## src/rtl/dpy_pkg.sv

```systemverilog
// Shared types and the seven-segment font for the paged display scanner.
// Segment bit order is a..g in bits 0..6, active-high.
package dpy_pkg;

  typedef enum logic [1:0] {
    MODE_MANUAL = 2'b00,
    MODE_AUTO   = 2'b01,
    MODE_STEP   = 2'b10,
    MODE_BLANK  = 2'b11
  } mode_e;

  localparam logic [6:0] SEG_FONT [16] = '{
    7'h3F, 7'h06, 7'h5B, 7'h4F, 7'h66, 7'h6D, 7'h7D, 7'h07,
    7'h7F, 7'h6F, 7'h77, 7'h7C, 7'h39, 7'h5E, 7'h79, 7'h71
  };

endpackage

```

## src/rtl/dpy_scan_paged_hex7seg.sv

```systemverilog
// Hex nibble to seven-segment pattern lookup.
// Purely combinational, no backpressure.
module hex7seg
  import dpy_pkg::*;
(
  input  logic [3:0] nibble_i,
  output logic [6:0] seg_o
);

  assign seg_o = SEG_FONT[nibble_i];

endmodule

```

## src/rtl/dpy_scan_paged.sv

```systemverilog
// Multi-page seven-segment scanner with manual/auto/step page selection.
// Outputs registered one clock behind the digit index; no backpressure.
module dpy_scan_paged
  import dpy_pkg::*;
#(
  parameter int DIGIT_CNT = 8,
  parameter int PAGE_CNT  = 4,
  parameter int SCAN_DIV  = 100_000,
  parameter int DWELL_DIV = 200_000_000,
  localparam int PW = (PAGE_CNT > 1) ? $clog2(PAGE_CNT) : 1
) (
  input  logic                            clock,
  input  logic                            reset,
  input  logic [PAGE_CNT*DIGIT_CNT*4-1:0] number,
  input  logic [PAGE_CNT*DIGIT_CNT-1:0]   dp,
  input  logic [1:0]                      mode,
  input  logic [PW-1:0]                   page_sel,
  input  logic                            next_page,
  input  logic                            lz_blank,
  output logic [DIGIT_CNT-1:0]            digit_o,
  output logic [7:0]                      segment_o,
  output logic [PW-1:0]                   page_o
);

  localparam int SW = (SCAN_DIV > 1) ? $clog2(SCAN_DIV) : 1;
  localparam int DW = (DWELL_DIV > 1) ? $clog2(DWELL_DIV) : 1;
  localparam int IW = (DIGIT_CNT > 1) ? $clog2(DIGIT_CNT) : 1;
  localparam int FW = DIGIT_CNT * 4;
  localparam logic [SW-1:0] SCAN_MAX  = SW'(SCAN_DIV - 1);
  localparam logic [DW-1:0] DWELL_MAX = DW'(DWELL_DIV - 1);
  localparam logic [IW-1:0] IDX_MAX   = IW'(DIGIT_CNT - 1);
  localparam logic [PW-1:0] PAGE_MAX  = PW'(PAGE_CNT - 1);

  logic [SW-1:0]        scan_q, scan_d;
  logic [IW-1:0]        idx_q, idx_d;
  logic [DW-1:0]        dwell_q, dwell_d;
  logic [PW-1:0]        page_q, page_d, page_inc;
  logic [PW-1:0]        pout_q;
  logic [1:0]           mode_q;
  logic                 np_q, rise_q, started_q;
  logic [FW-1:0]        frame_q, page_nib, hi_nib;
  logic [DIGIT_CNT-1:0] frame_dp_q, page_dp;
  logic [DIGIT_CNT-1:0] digit_q, digit_d;
  logic [7:0]           seg_q, seg_d;
  logic [3:0]           cur_nib;
  logic [6:0]           font_seg;
  logic                 scan_wrap, mode_chg, latch, lead_zero;
  mode_e                mode_cur;

  assign mode_cur = mode_e'(mode);
  assign page_nib = number[page_d*FW +: FW];
  assign page_dp  = dp[page_d*DIGIT_CNT +: DIGIT_CNT];
  assign cur_nib  = frame_q[idx_q*4 +: 4];
  assign hi_nib   = frame_q >> (idx_q * 4);

  hex7seg u_font (
    .nibble_i (cur_nib),
    .seg_o    (font_seg)
  );

  always_comb begin
    scan_wrap = (scan_q == SCAN_MAX);
    mode_chg  = (mode != mode_q);
    page_inc  = (page_q == PAGE_MAX) ? '0 : page_q + 1'b1;
    scan_d    = scan_q;
    idx_d     = idx_q;
    dwell_d   = '0;
    page_d    = page_q;
    // The very first clock only latches a frame; scanning starts on the next one.
    if (started_q) begin
      scan_d = scan_wrap ? '0 : scan_q + 1'b1;
      if (scan_wrap) idx_d = (idx_q == IDX_MAX) ? '0 : idx_q + 1'b1;
    end
    unique case (mode_cur)
      MODE_MANUAL: page_d = (page_sel > PAGE_MAX) ? PAGE_MAX : page_sel;
      MODE_AUTO: begin
        if (!mode_chg) begin
          if (dwell_q == DWELL_MAX) page_d = page_inc;
          else dwell_d = dwell_q + 1'b1;
        end
      end
      MODE_STEP: if (!mode_chg && rise_q) page_d = page_inc;
      default: ;
    endcase
    latch     = !started_q || (scan_wrap && idx_q == IDX_MAX);
    lead_zero = lz_blank && (idx_q != '0) && (hi_nib == '0);
    digit_d   = '0;
    seg_d     = '0;
    if (started_q && mode_cur != MODE_BLANK) begin
      digit_d = DIGIT_CNT'(1) << idx_q;
      seg_d   = {frame_dp_q[idx_q], lead_zero ? 7'h00 : font_seg};
    end
  end

  always_ff @(posedge clock or posedge reset) begin
    if (reset) begin
      scan_q     <= '0;
      idx_q      <= '0;
      dwell_q    <= '0;
      page_q     <= '0;
      pout_q     <= '0;
      mode_q     <= '0;
      np_q       <= 1'b0;
      rise_q     <= 1'b0;
      started_q  <= 1'b0;
      frame_q    <= '0;
      frame_dp_q <= '0;
      digit_q    <= '0;
      seg_q      <= '0;
    end else begin
      scan_q    <= scan_d;
      idx_q     <= idx_d;
      dwell_q   <= dwell_d;
      page_q    <= page_d;
      mode_q    <= mode;
      np_q      <= next_page;
      rise_q    <= next_page & ~np_q;
      started_q <= 1'b1;
      digit_q   <= digit_d;
      seg_q     <= seg_d;
      if (latch) begin
        frame_q    <= page_nib;
        frame_dp_q <= page_dp;
        pout_q     <= page_d;
      end
    end
  end

  assign digit_o   = digit_q;
  assign segment_o = seg_q;
  assign page_o    = pout_q;

endmodule

```

## config.mk

```make
export PLATFORM = asap7
export DESIGN_NAME = dpy_scan_paged
export DESIGN_NICKNAME = d
export VERILOG_FILES = /design/src/rtl/dpy_pkg.sv /design/src/rtl/dpy_scan_paged_hex7seg.sv /design/src/rtl/dpy_scan_paged.sv
export SDC_FILE = /design/constraint.sdc
export NUM_CORES = 1
export LEC_CHECK = 0
export BUFFER_PORTS_ARGS = -buffer_cell BUFx3_ASAP7_75t_R
export CORE_MARGIN = 1
export CORE_UTILIZATION = 45
export CORNER = TC
export CTS_CLUSTER_DIAMETER = 40
export CTS_CLUSTER_SIZE = 10
export DETAILED_ROUTE_END_ITERATION = 6
export HOLD_SLACK_MARGIN = 5.0
export PLACE_DENSITY = 0.69
export SLEW_MARGIN = 20
export SYNTH_ARGS = -nofsm -noshare
export SYNTH_HDL_FRONTEND = slang
export SYNTH_SLANG_ARGS = --single-unit
```

## constraint.sdc

```tcl
# times in ps, capacitances in fF
create_clock -name clock -period 820 [get_ports clock]
set_input_delay 164 -clock clock [delete_from_list [all_inputs] [get_ports clock]]
set_output_delay 164 -clock clock [all_outputs]
set_load 2 [all_outputs]
```

==> results.md, run 1 <==
- Outcome: finished clean
- #FFs+latches synth: 113
- Top-level port count: ~190
- Post-synthesis cell area: 108.5 µm²
- Gr ovfl total: 0
- Initial DRC count: 204
- Worst path bufs/invs: 1
- Simple-gate share of the synthesized area: 0.3495
- Placed Instances: roughly 1.2k
- Final Hold Fails: 0
- Clk slew on worst S/H paths: 14 ps
- Synth Warn #: 1
- Worst-margin pin slew: about 250 ps
- GP Congestion: approximately 0.56
- Final worst setup slack: 326.1 ps
- Crit path DAT: approximately 560 ps
- 1st-pass router iterations: 4
- Setup violators final: 0
- Root Buffer: BUFx4
- Share of cells above drive strength 1: 0.4492
- CP required: about 880 ps
- H-Tree Depth: 4
- Max clock buf depth: 2
- FP Rows: 57
- # diodes: 0
- Largest cells by area after synthesis: DFFASRHQNx1 39%, AND2x2 11%, NAND2x1 7.3%
- Die H: roughly 18 µm
- First-pass GRT wire length: around 3.8 mm
- Die Wd: approximately 18 µm
- Compound-gate portion of the synthesized area: 0.1692
- Skew final: ~5.3 ps
- Routed vias/inst: 6.772
- Total of max-cap violations: 0
- I/O Buffers: 185
- XOR/XNOR Fraction of Synth Area: 0.02968
- DR WL/cell: 1.924 µm
- Critical path's slowest cell: OR3x1
- Hold buffers post-CTS: 0
- Worst skew pair latency: 83 ps
- Worst stage delay on the critical path: 82 ps
- Syn avg cell area: approximately 0.13 µm²
- CP top delay family: simple AND/OR/NAND/NOR gates
- Final HPWL DP: roughly 1.8 mm
- Post-route cell area: 136.6 µm²
- TritonCTS Buffers: 17
- Predominant post-synthesis flop cell: DFFASRHQNx1
- Critical path type: flop to flop
- Most common cell in the synthesized netlist: AND2x2
- Post-place setup slack: approximately 260 ps
- Vias in the first global route: between 7k and 8k
- Die footprint: ~300 µm²
- Pin count of the biggest net entering global routing: 81
- HP Class: flop to flop
- Maximum vdd drop: 1753 µV
- Syn Inst Count: 824
- Critical path fanouts, max: 22
- Nets@finish: roughly 1.3k
- Final Non-Filler Cells: 1227
- Yosys top cell by area: DFFASRHQNx1
- TritonCTS clock tree: done
- Vias: about 8.3k
- Setup bufs post-CTS: 0
- Post-DRT Antenna Nets: 0
- Tmin final: 493.9 ps
- Synthesis-to-finish area growth: 25.82%
- Adder-cell share of the synthesized area: 0.001209
- Final TNS setup: 0 ps
- Max Fclk: roughly 2000 MHz
- Largest family of logic cells by synthesized area: simple AND/OR/NAND/NOR gates
- Crit. End Element: flop
- Crit path top cell by count: OR3x1
- Post-synth top cells: 140 x AND2x2, 113 x DFFASRHQNx1, 91 x NAND2x1
- Worst path cell trace: OR4x1, OR3x1, OR5x1, AOI21x1, OR3x1, BUFx3, OR3x1, OA211x2
- RSZ-0062 raised after global routing: false
- Register area share after synthesis: 0.3946
- Dpl cell area: between 100 and 150 µm²
- DRC: 0
- Pleak: around 100 nW
- Core area: 238.5 µm²
- Relative max-transition margin: 0.2194
- Total track usage: 0.09480
- Post-synth ARST share: 1.000
- Post_cts resized: 0
- Final max-slew violation count: 0
- Flop2flop setup slack: approximately 330 ps
- Cell variety after synth: 31
- Post-route clock period utilization: 0.6023
- Starting density of the core: 0.4551
- DRT Wirelength: 2.361 mm
- Power per cell area: 4132 nW/µm²
- Top cell type's share of synthesized area: 0.3946
- CP startpoint kind: flop
- Sink Count: ~110
worst paths after layout:
kind,end,from,cells past startpoint
setup / recovery,frame_q[25],dwell_q[0],8
hold / removal,rise_q,np_q,1
setup reg to reg,frame_q[25],dwell_q[0],8
hold reg to reg,rise_q,np_q,1
max in group asynchronous,idx_q[1],reset,3
min in group asynchronous,dwell_q[1],reset,2
area by class of cell:
class / instances / area, µm²
inverters: 53 / 2.362
flip-flops and latches: 113 / 42.84
tie cells: 114 / 4.986
clock inverters: 2 / 0.1458
repair buffers: 196 / 18.08
fillers: 1345 / 101.9
well taps: 114 / 3.324
clock buffers: 28 / 5.176
multi-input cells: 607 / 59.66
layer usage:
metal  share of wire  vias to the layer above  wire length, µm  track usage
M3              0.43                      507             1022       0.1662
M4              0.12                      129              292      0.04876
M6                 0                        0                0            0
M2              0.39                     4395              917       0.2230
M7                 0                        -                0            0
M1                 -                     3278                -            -
M5             0.054                        0              128      0.03413
power by group:
| group | internal [W] | total (W) | switching, W |
|---|---|---|---|
| clock network | 0.000128 | 0.000193 | 0.0000653 |
| registers | 0.000158 | 0.000188 | 0.0000298 |
| logic | 0.000108 | 0.000183 | 0.0000752 |
metrics by stage:
| step | total power (W) | util | hold WS, ps |
|---|---|---|---|
| after floorplan | 0.0003338 | - | 60.85 |
| after global placement | 0.0003694 | 0.5442 | 62.70 |
| after detailed placement | 0.0003731 | 0.5481 | 63.21 |
| after CTS | 0.0005666 | 0.5704 | 62.82 |
| after global routing | 0.0005844 | 0.5726 | 65.31 |
| final | 0.0005643 | 0.5726 | 62.13 |
cell usage in the layout (no fill, tap or decap), types with 11 or more instances in the layout:
cell type / synthesis / final
AND2x2: 140 / 140
AND3x1: 42 / 42
AND4x1: 13 / 13
AO21x1: 51 / 51
BUFx10: 0 / 19
BUFx3: 2 / 190
DFFASRHQNx1: 113 / 113
INVx1: 52 / 51
NAND2x1: 91 / 91
OA211x2: 68 / 68
OA21x2: 12 / 12
OAI21x1: 20 / 20
OR2x2: 24 / 24
OR3x1: 73 / 73
OR4x1: 11 / 11
OR5x1: 11 / 11
TIEHIx1: 1 / 114
XOR2x2: 11 / 11
state kept, by name, indices dropped and copies added, names as in the netlist:
name and cells:
rise_q 1, page_q 2, frame_dp_q 8, started_q 1, dwell_q 28, mode_q 2
idx_q 3, scan_q 17, frame_q 32, digit_o 8, np_q 1, segment_o 8
page_o 2
kinds of logic after synthesis:
kind of cell             count (synthesis)
other                                    1
adder cells (fa/ha/maj)                  1
XOR/XNOR                                20
AND/OR/NAND/NOR                        421
AO/OA/AOI/OAI                          165
buffers and inverters                  103
flip-flops                             113
No activity file was read; power rests on OpenSTA's default activity.
==> run 2: changes to the inputs <==
--- a/config.mk
+++ b/config.mk
@@ -5,6 +5,7 @@
 export SDC_FILE = /design/constraint.sdc
 export NUM_CORES = 1
 export LEC_CHECK = 0
+export ABC_AREA = 1
 export BUFFER_PORTS_ARGS = -buffer_cell BUFx3_ASAP7_75t_R
 export CORE_MARGIN = 1
 export CORE_UTILIZATION = 45
@@ -13,7 +14,7 @@
 export CTS_CLUSTER_SIZE = 10
 export DETAILED_ROUTE_END_ITERATION = 6
 export HOLD_SLACK_MARGIN = 5.0
-export PLACE_DENSITY = 0.69
+export PLACE_DENSITY = 0.68
 export SLEW_MARGIN = 20
 export SYNTH_ARGS = -nofsm -noshare
 export SYNTH_HDL_FRONTEND = slang
==> constraint.sdc (replaced) <==
# times in ps, capacitances in fF
create_clock -name clock -period 460 [get_ports clock]
set_input_delay 92 -clock clock [delete_from_list [all_inputs] [get_ports clock]]
set_output_delay 92 -clock clock [all_outputs]
set_load 2 [all_outputs]
==> run 2 against run 1 <==
Die area up 10%. Clock skew up 0.28 ps. Area after synthesis rose by 12%. Combinational power grew 85%. Design area increased by 9.4%. Critical path depth is 3 higher. Count of clock-buffer cells in the layout decreased by 4. Sequential cell count is the same. Cell count is 14% higher. Hold slack worse by 46 ps. Global-route usage down 0.25 points. Largest cell class unchanged.
==> results.md, run 2 <==
- FP Rows: 60
- Post-synth top cells: 172 x NAND2x1, 149 x AND2x2, 113 x DFFASRHQNx1
- Total of max-cap violations: 0
- Compound-gate portion of the synthesized area: 0.2106
- Power per cell area: between 6000 and 7000 nW/µm²
- Flop2flop setup slack: 33 ps
- Final TNS setup: 0 ps
- First-pass GRT wire length: slightly above 4 mm
- Post_cts resized: 0
- Outcome: finished clean
- Worst path bufs/invs: 3
- Dpl cell area: between 100 and 150 µm²
- Crit path top cell by count: INVx1
- DR WL/cell: between 1.5 and 2 µm
- Largest cells by area after synthesis: DFFASRHQNx1 35%, NAND2x1 12%, AND2x2 11%
- Predominant post-synthesis flop cell: DFFASRHQNx1
- Tot Pwr: approximately 0.00094 W
- Largest family of logic cells by synthesized area: simple AND/OR/NAND/NOR gates
- Top cell type's share of synthesized area: 0.3530
- Cell variety after synth: 33
- Setup violators final: 0
- Critical path's slowest cell: DFFASRHQNx1
- RSZ-0062 raised after global routing: false
- Most common cell after layout, fill and taps aside: BUFx3
- Die H: approximately 18 µm
- Share of cells above drive strength 1: 0.3406
- Post-DRT Antenna Nets: 0
- Simple-gate share of the synthesized area: 0.3461
- Die Wd: 18.42 µm
- Pleak: between 100 and 150 nW
- Yosys top cell by area: DFFASRHQNx1
- Final max-slew violation count: 0
- Worst skew pair latency: approximately 84 ps
- 1st-pass router iterations: 5
- Synthesis-to-finish area growth: 23.15%
- Relative max-transition margin: 0.4004
- TritonCTS clock tree: done
- Synth Warn #: 1
- Crit path DAT: between 400 and 500 ps
- H-Tree Depth: 4
- Post-synth ARST share: 1.000
- Regs by FF count: frame_q (32), dwell_q (28), scan_q (17)
- Sink Count: around 110
- Vias in the first global route: approximately 8.6k
- GP Congestion: roughly 0.57
- Critical path fanouts, max: 14
- Most common cell in the synthesized netlist: NAND2x1
- Worst-margin pin slew: 191.9 ps
- Gr ovfl total: 0
- Crit. End Element: flop
- CP startpoint kind: flop
- Vias: 8928
- Syn Inst Count: about 1000
- Final HPWL DP: just over 2 mm
- Max reg flops: 32
- Clk slew on worst S/H paths: ~13 ps
- Post-synthesis cell area: 121.3 µm²
- Worst stage delay on the critical path: ~72 ps
- Hold slack: 15.64 ps
- XOR/XNOR Fraction of Synth Area: 0.02115
- Total track usage: 0.09228
- Nets@finish: about 1.4k
- #FFs+latches synth: 113
- Post-route cell area: 149.4 µm²
- DRC: 0
- Adder-cell share of the synthesized area: 0
- Final Hold Fails: 0
- Maximum vdd drop: 2912 µV
- Die footprint: 339.3 µm²
- Starting density of the core: 0.4578
- CP top delay family: simple AND/OR/NAND/NOR gates
- Root Buffer: BUFx4
- Hold buffers post-CTS: 0
- Post-route clock period utilization: 0.9277
- Most frequent cells in the layout: 199 x BUFx3, 172 x NAND2x1, 149 x AND2x2, 114 x TIEHIx1, 113 x DFFASRHQNx1
- TritonCTS Buffers: 17
- DRT Wirelength: 2.506 mm
- Tmin final: 426.7 ps
- CP required: about 520 ps
- # diodes: 0
- Worst path cell trace: INVx1, OR2x2, OAI21x1, INVx1, NAND2x1, AND2x2, AO21x1, INVx1, AND2x2, AO22x1, NOR2x1
- Pin count of the biggest net entering global routing: 85
- Routed vias/inst: approximately 6.4
- Initial DRC count: 169
- Register area share after synthesis: 0.3530
- Syn avg cell area: roughly 0.12 µm²
- HP Class: primary input to flop
- Max Fclk: about 2300 MHz
- Setup bufs post-CTS: 0
- Skew final: about 5.6 ps
- Core area: 265.1 µm²
- Critical path type: flop to flop
- I/O Buffers: 185
- Top-level port count: between 150 and 200
- Max clock buf depth: 2
- Most flop-heavy register: frame_q
[run 2: layout make-up]
cell class	instances	area, µm²
flip-flops and latches	113	42.84
fillers	1473	115.6
multi-input cells	710	70.14
inverters	101	4.549
repair buffers	207	18.56
clock inverters	8	0.6269
clock buffers	24	4.243
well taps	120	3.499
tie cells	114	4.986
[run 2: routing by layer]
metal	routed length [µm]	share of wire	global-route usage	vias up
M3	1114	0.44	0.1631	470
M6	0	0	0	0
M5	84	0.034	0.02757	0
M2	1007	0.40	0.2203	4778
M7	0	0	0	-
M1	-	-	-	3594
M4	300	0.12	0.04814	86
[run 2: worst paths after layout]
path | cells past startpoint | to | startpoint
setup / recovery | 11 | segment_o[5] | idx_q[0]
max in group asynchronous | 3 | frame_q[6] | reset
setup reg to reg | 11 | segment_o[5] | idx_q[0]
min in group asynchronous | 2 | dwell_q[2] | reset
hold / removal | 1 | mode_q[0] | mode[0]
hold reg to reg | 1 | rise_q | np_q
[run 2: worst register-to-register path: stages, from the launching register on]
cell,delay (ps)
DFFASRHQNx1,72
INVx1,56
OR2x2,43
OAI21x1,8
INVx1,15
NAND2x1,17
AND2x2,23
AO21x1,47
INVx1,54
AND2x2,35
AO22x1,27
NOR2x1,10
[run 2: per-stage QoR]
stage,util,setup WS (ps),instances
after floorplan,-,65.91,1087
after global placement,0.5452,40.51,1364
after detailed placement,0.5452,34.09,1364
after CTS,0.5635,35.08,1396
after global routing,0.5638,19.68,1397
final,0.5638,33.28,1397
[run 2: logic make-up (layout without fill, tap and decap cells)]
family	Yosys count	after routing
other cells	1	114
buf+inv	150	340
xor+xnor	16	16
flops	113	113
compound gates	226	226
simple gates	468	468
[run 2: power by group]
part | switching (W) | leakage (nW) | internal (W) | total (W)
Combinational | 0.000184 | 84.7 | 0.000155 | 0.000339
Clock | 0.000124 | 6.85 | 0.000192 | 0.000316
Sequential | 0.0000272 | 18.3 | 0.000262 | 0.000289
==> run 3: changes to the inputs <==
--- a/config.mk
+++ b/config.mk
@@ -15,6 +15,7 @@
 export DETAILED_ROUTE_END_ITERATION = 6
 export HOLD_SLACK_MARGIN = 5.0
 export PLACE_DENSITY = 0.68
+export REMOVE_ABC_BUFFERS = 1
 export SLEW_MARGIN = 20
 export SYNTH_ARGS = -nofsm -noshare
 export SYNTH_HDL_FRONTEND = slang
==> run 3 against run 2 <==
Largest power group unchanged. Global-route usage decreased by 0.56 points. Register-to-register slack better by 9 ps. Total power grew 2.2%.
==> results.md, run 3 (synthesis results as in run 2) <==
- Nets@finish: about 1.4k
- Flop2flop setup slack: 42 ps
- Initial DRC count: about 180
- Die footprint: approximately 340 µm²
- Crit path top cell by count: INVx1
- Final worst setup slack: about 42 ps
- Synthesis-to-finish area growth: 23.91%
- Seq pwr share: 0.300
- Top-level port count: roughly 190
- RSZ-0062 raised after global routing: false
- 1st-pass router iterations: 4
- Worst skew pair latency: 85 ps
- CP startpoint kind: flop
- Post-place setup slack: ~43 ps
- TritonCTS clock tree: done
- Critical path fanouts, max: 14
- Max reg flops: 32
- Critical path's slowest cell: DFFASRHQNx1
- Share of cells above drive strength 1: 0.3396
- Most frequent cells in the layout: 196 x BUFx3, 172 x NAND2x1, 149 x AND2x2, 114 x TIEHIx1, 113 x DFFASRHQNx1
- Outcome: finished clean
- Power per cell area: roughly 6400 nW/µm²
- DRC: 0
- Final Hold Fails: 0
- Sink Count: about 110
- Post-route clock period utilization: 0.9089
- M4 wire length: 222 µm
- Combinational power share: 0.351
- Worst hold endpoint: np_q
- Cell-internal power: ~0.00064 W
- Worst stage delay on the critical path: just under 70 ps
- I/O Buffers: 185
- Hold depth: 1
- Psw: around 0.00033 W
- First-pass GRT wire length: slightly below 4 mm
- Clock power frac: 0.349
- Routed vias/inst: between 6 and 7
- Hold buffers post-CTS: 0
- Max clock buf depth: 2
- Regs by FF count: frame_q (32), dwell_q (28), scan_q (17)
- Sw frac: 0.3404
- Crit path DAT: roughly 480 ps
- Critical path type: flop to flop
- R2R cell count: 11
- HP Class: primary input to flop
- DR WL M3: approximately 1.1 mm
- Worst path bufs/invs: 3
- Most flop-heavy register: frame_q
- DRT Wirelength: 2.387 mm
- Worst path cell trace: INVx1, OR2x2, OAI21x1, INVx1, NAND2x1, AND2x2, AO21x1, INVx1, AND2x2, AO22x1, NOR2x1
- Worst-margin pin slew: 116.5 ps
- Die Wd: 18.42 µm
- Dpl cell area: 144.8 µm²
- Most common cell after layout, fill and taps aside: BUFx3
- Post_cts resized: 0
- GP Congestion: roughly 0.55
- Starting density of the core: 0.4578
- # diodes: 0
- TritonCTS Buffers: 17
- CP top delay family: simple AND/OR/NAND/NOR gates
- Root Buffer: BUFx4
- FP Rows: 60
- Die H: 18.42 µm
- Worst r2r dst: segment_o[5]
- Setup bufs post-CTS: 0
- Total of max-cap violations: 0
- Hold Startpoint: next_page
- Clk slew on worst S/H paths: 13 ps
- Final max-slew violation count: 0
- Final HPWL DP: 1.868 mm
- Gr ovfl total: 0
- Pin count of the biggest net entering global routing: around 110
- Skew final: between 6 and 7 ps
- M2 Routed Length: roughly 900 µm
- Vias: 8753
- DR WL/cell: approximately 1.7 µm
- Post-route cell area: 150.4 µm²
- Relative max-transition margin: 0.6360
- H-Tree Depth: 4
- Total track usage: 0.08672
- Pleak: roughly 110 nW
- Crit. End Element: flop
- Tmin final: 418.1 ps
- Core area: 265.1 µm²
- Vias in the first global route: ~8.5k
- Post-DRT Antenna Nets: 0
- Max Fclk: roughly 2400 MHz
- Maximum vdd drop: ~4500 µV
- CP required: 522 ps
- Origin of the critical flop-to-flop path: idx_q[0]
- Setup violators final: 0
run 3: cell count changes in the layout (fill, tap and decap cells not counted):
cell	before	now
BUFx3	199	196
BUFx6f	6	10
INVx4	4	3
BUFx8	1	3
BUFx10	19	21
BUFx24	0	1
INVx3	6	1
BUFx2	5	3
run 3: cell type report:
cell class	count	area, µm²
fill	1514	114.7
multi-input combinational	710	70.14
sequential	113	42.84
timing repair buffer	208	19.25
tie	114	4.986
clock buffer	27	4.928
inverter	101	4.549
tap	120	3.499
clock inverter	2	0.1750
run 3: power by group through the flow:
stage               registers, W  clock network, W  logic [W]
global placement        0.000294                 0   0.000338
detailed placement      0.000294                 0   0.000340
CTS                     0.000290          0.000339   0.000340
finish                  0.000289          0.000337   0.000338
floorplan               0.000289                 0   0.000285
global route            0.000292          0.000350   0.000358
run 3: stage by stage:
step	hold WS, ps	total power, W	TNS [ps]	utilization	cells
final	10.36	0.0009648	0	0.5673	1395
after global placement	62.12	0.0006320	0	0.5464	1365
after CTS	7.824	0.0009690	0	0.5656	1394
after detailed placement	63.48	0.0006337	0	0.5464	1365
after floorplan	59.85	0.0005739	-13544	-	1038
after global routing	5.114	0.0009998	0	0.5673	1395
run 3: worst max path at each step:
| stage | from | to | cells past startpoint |
|---|---|---|---|
| floorplan | dwell_q[22] | frame_dp_q[0] | 12 |
| global placement | idx_q[0] | segment_o[5] | 11 |
| detailed placement | idx_q[0] | segment_o[5] | 11 |
| CTS | idx_q[0] | segment_o[5] | 11 |
| global route | idx_q[0] | segment_o[5] | 11 |
| finish | idx_q[0] | segment_o[5] | 11 |
run 3: layer usage:
metal | share of wire | vias to the layer above | track usage
M5 | 0.050 | 0 | 0.03016
M6 | 0 | 0 | 0
M3 | 0.48 | 413 | 0.1672
M4 | 0.093 | 129 | 0.03764
M1 | - | 3593 | -
M7 | 0 | - | 0
M2 | 0.38 | 4618 | 0.1930
run 3: worst register-to-register path, stage by stage (launching register included):
cell,delay (ps)
DFFASRHQNx1,68
INVx1,53
OR2x2,44
OAI21x1,8
INVx1,14
NAND2x1,16
AND2x2,23
AO21x1,46
INVx1,52
AND2x2,35
AO22x1,27
NOR2x1,10
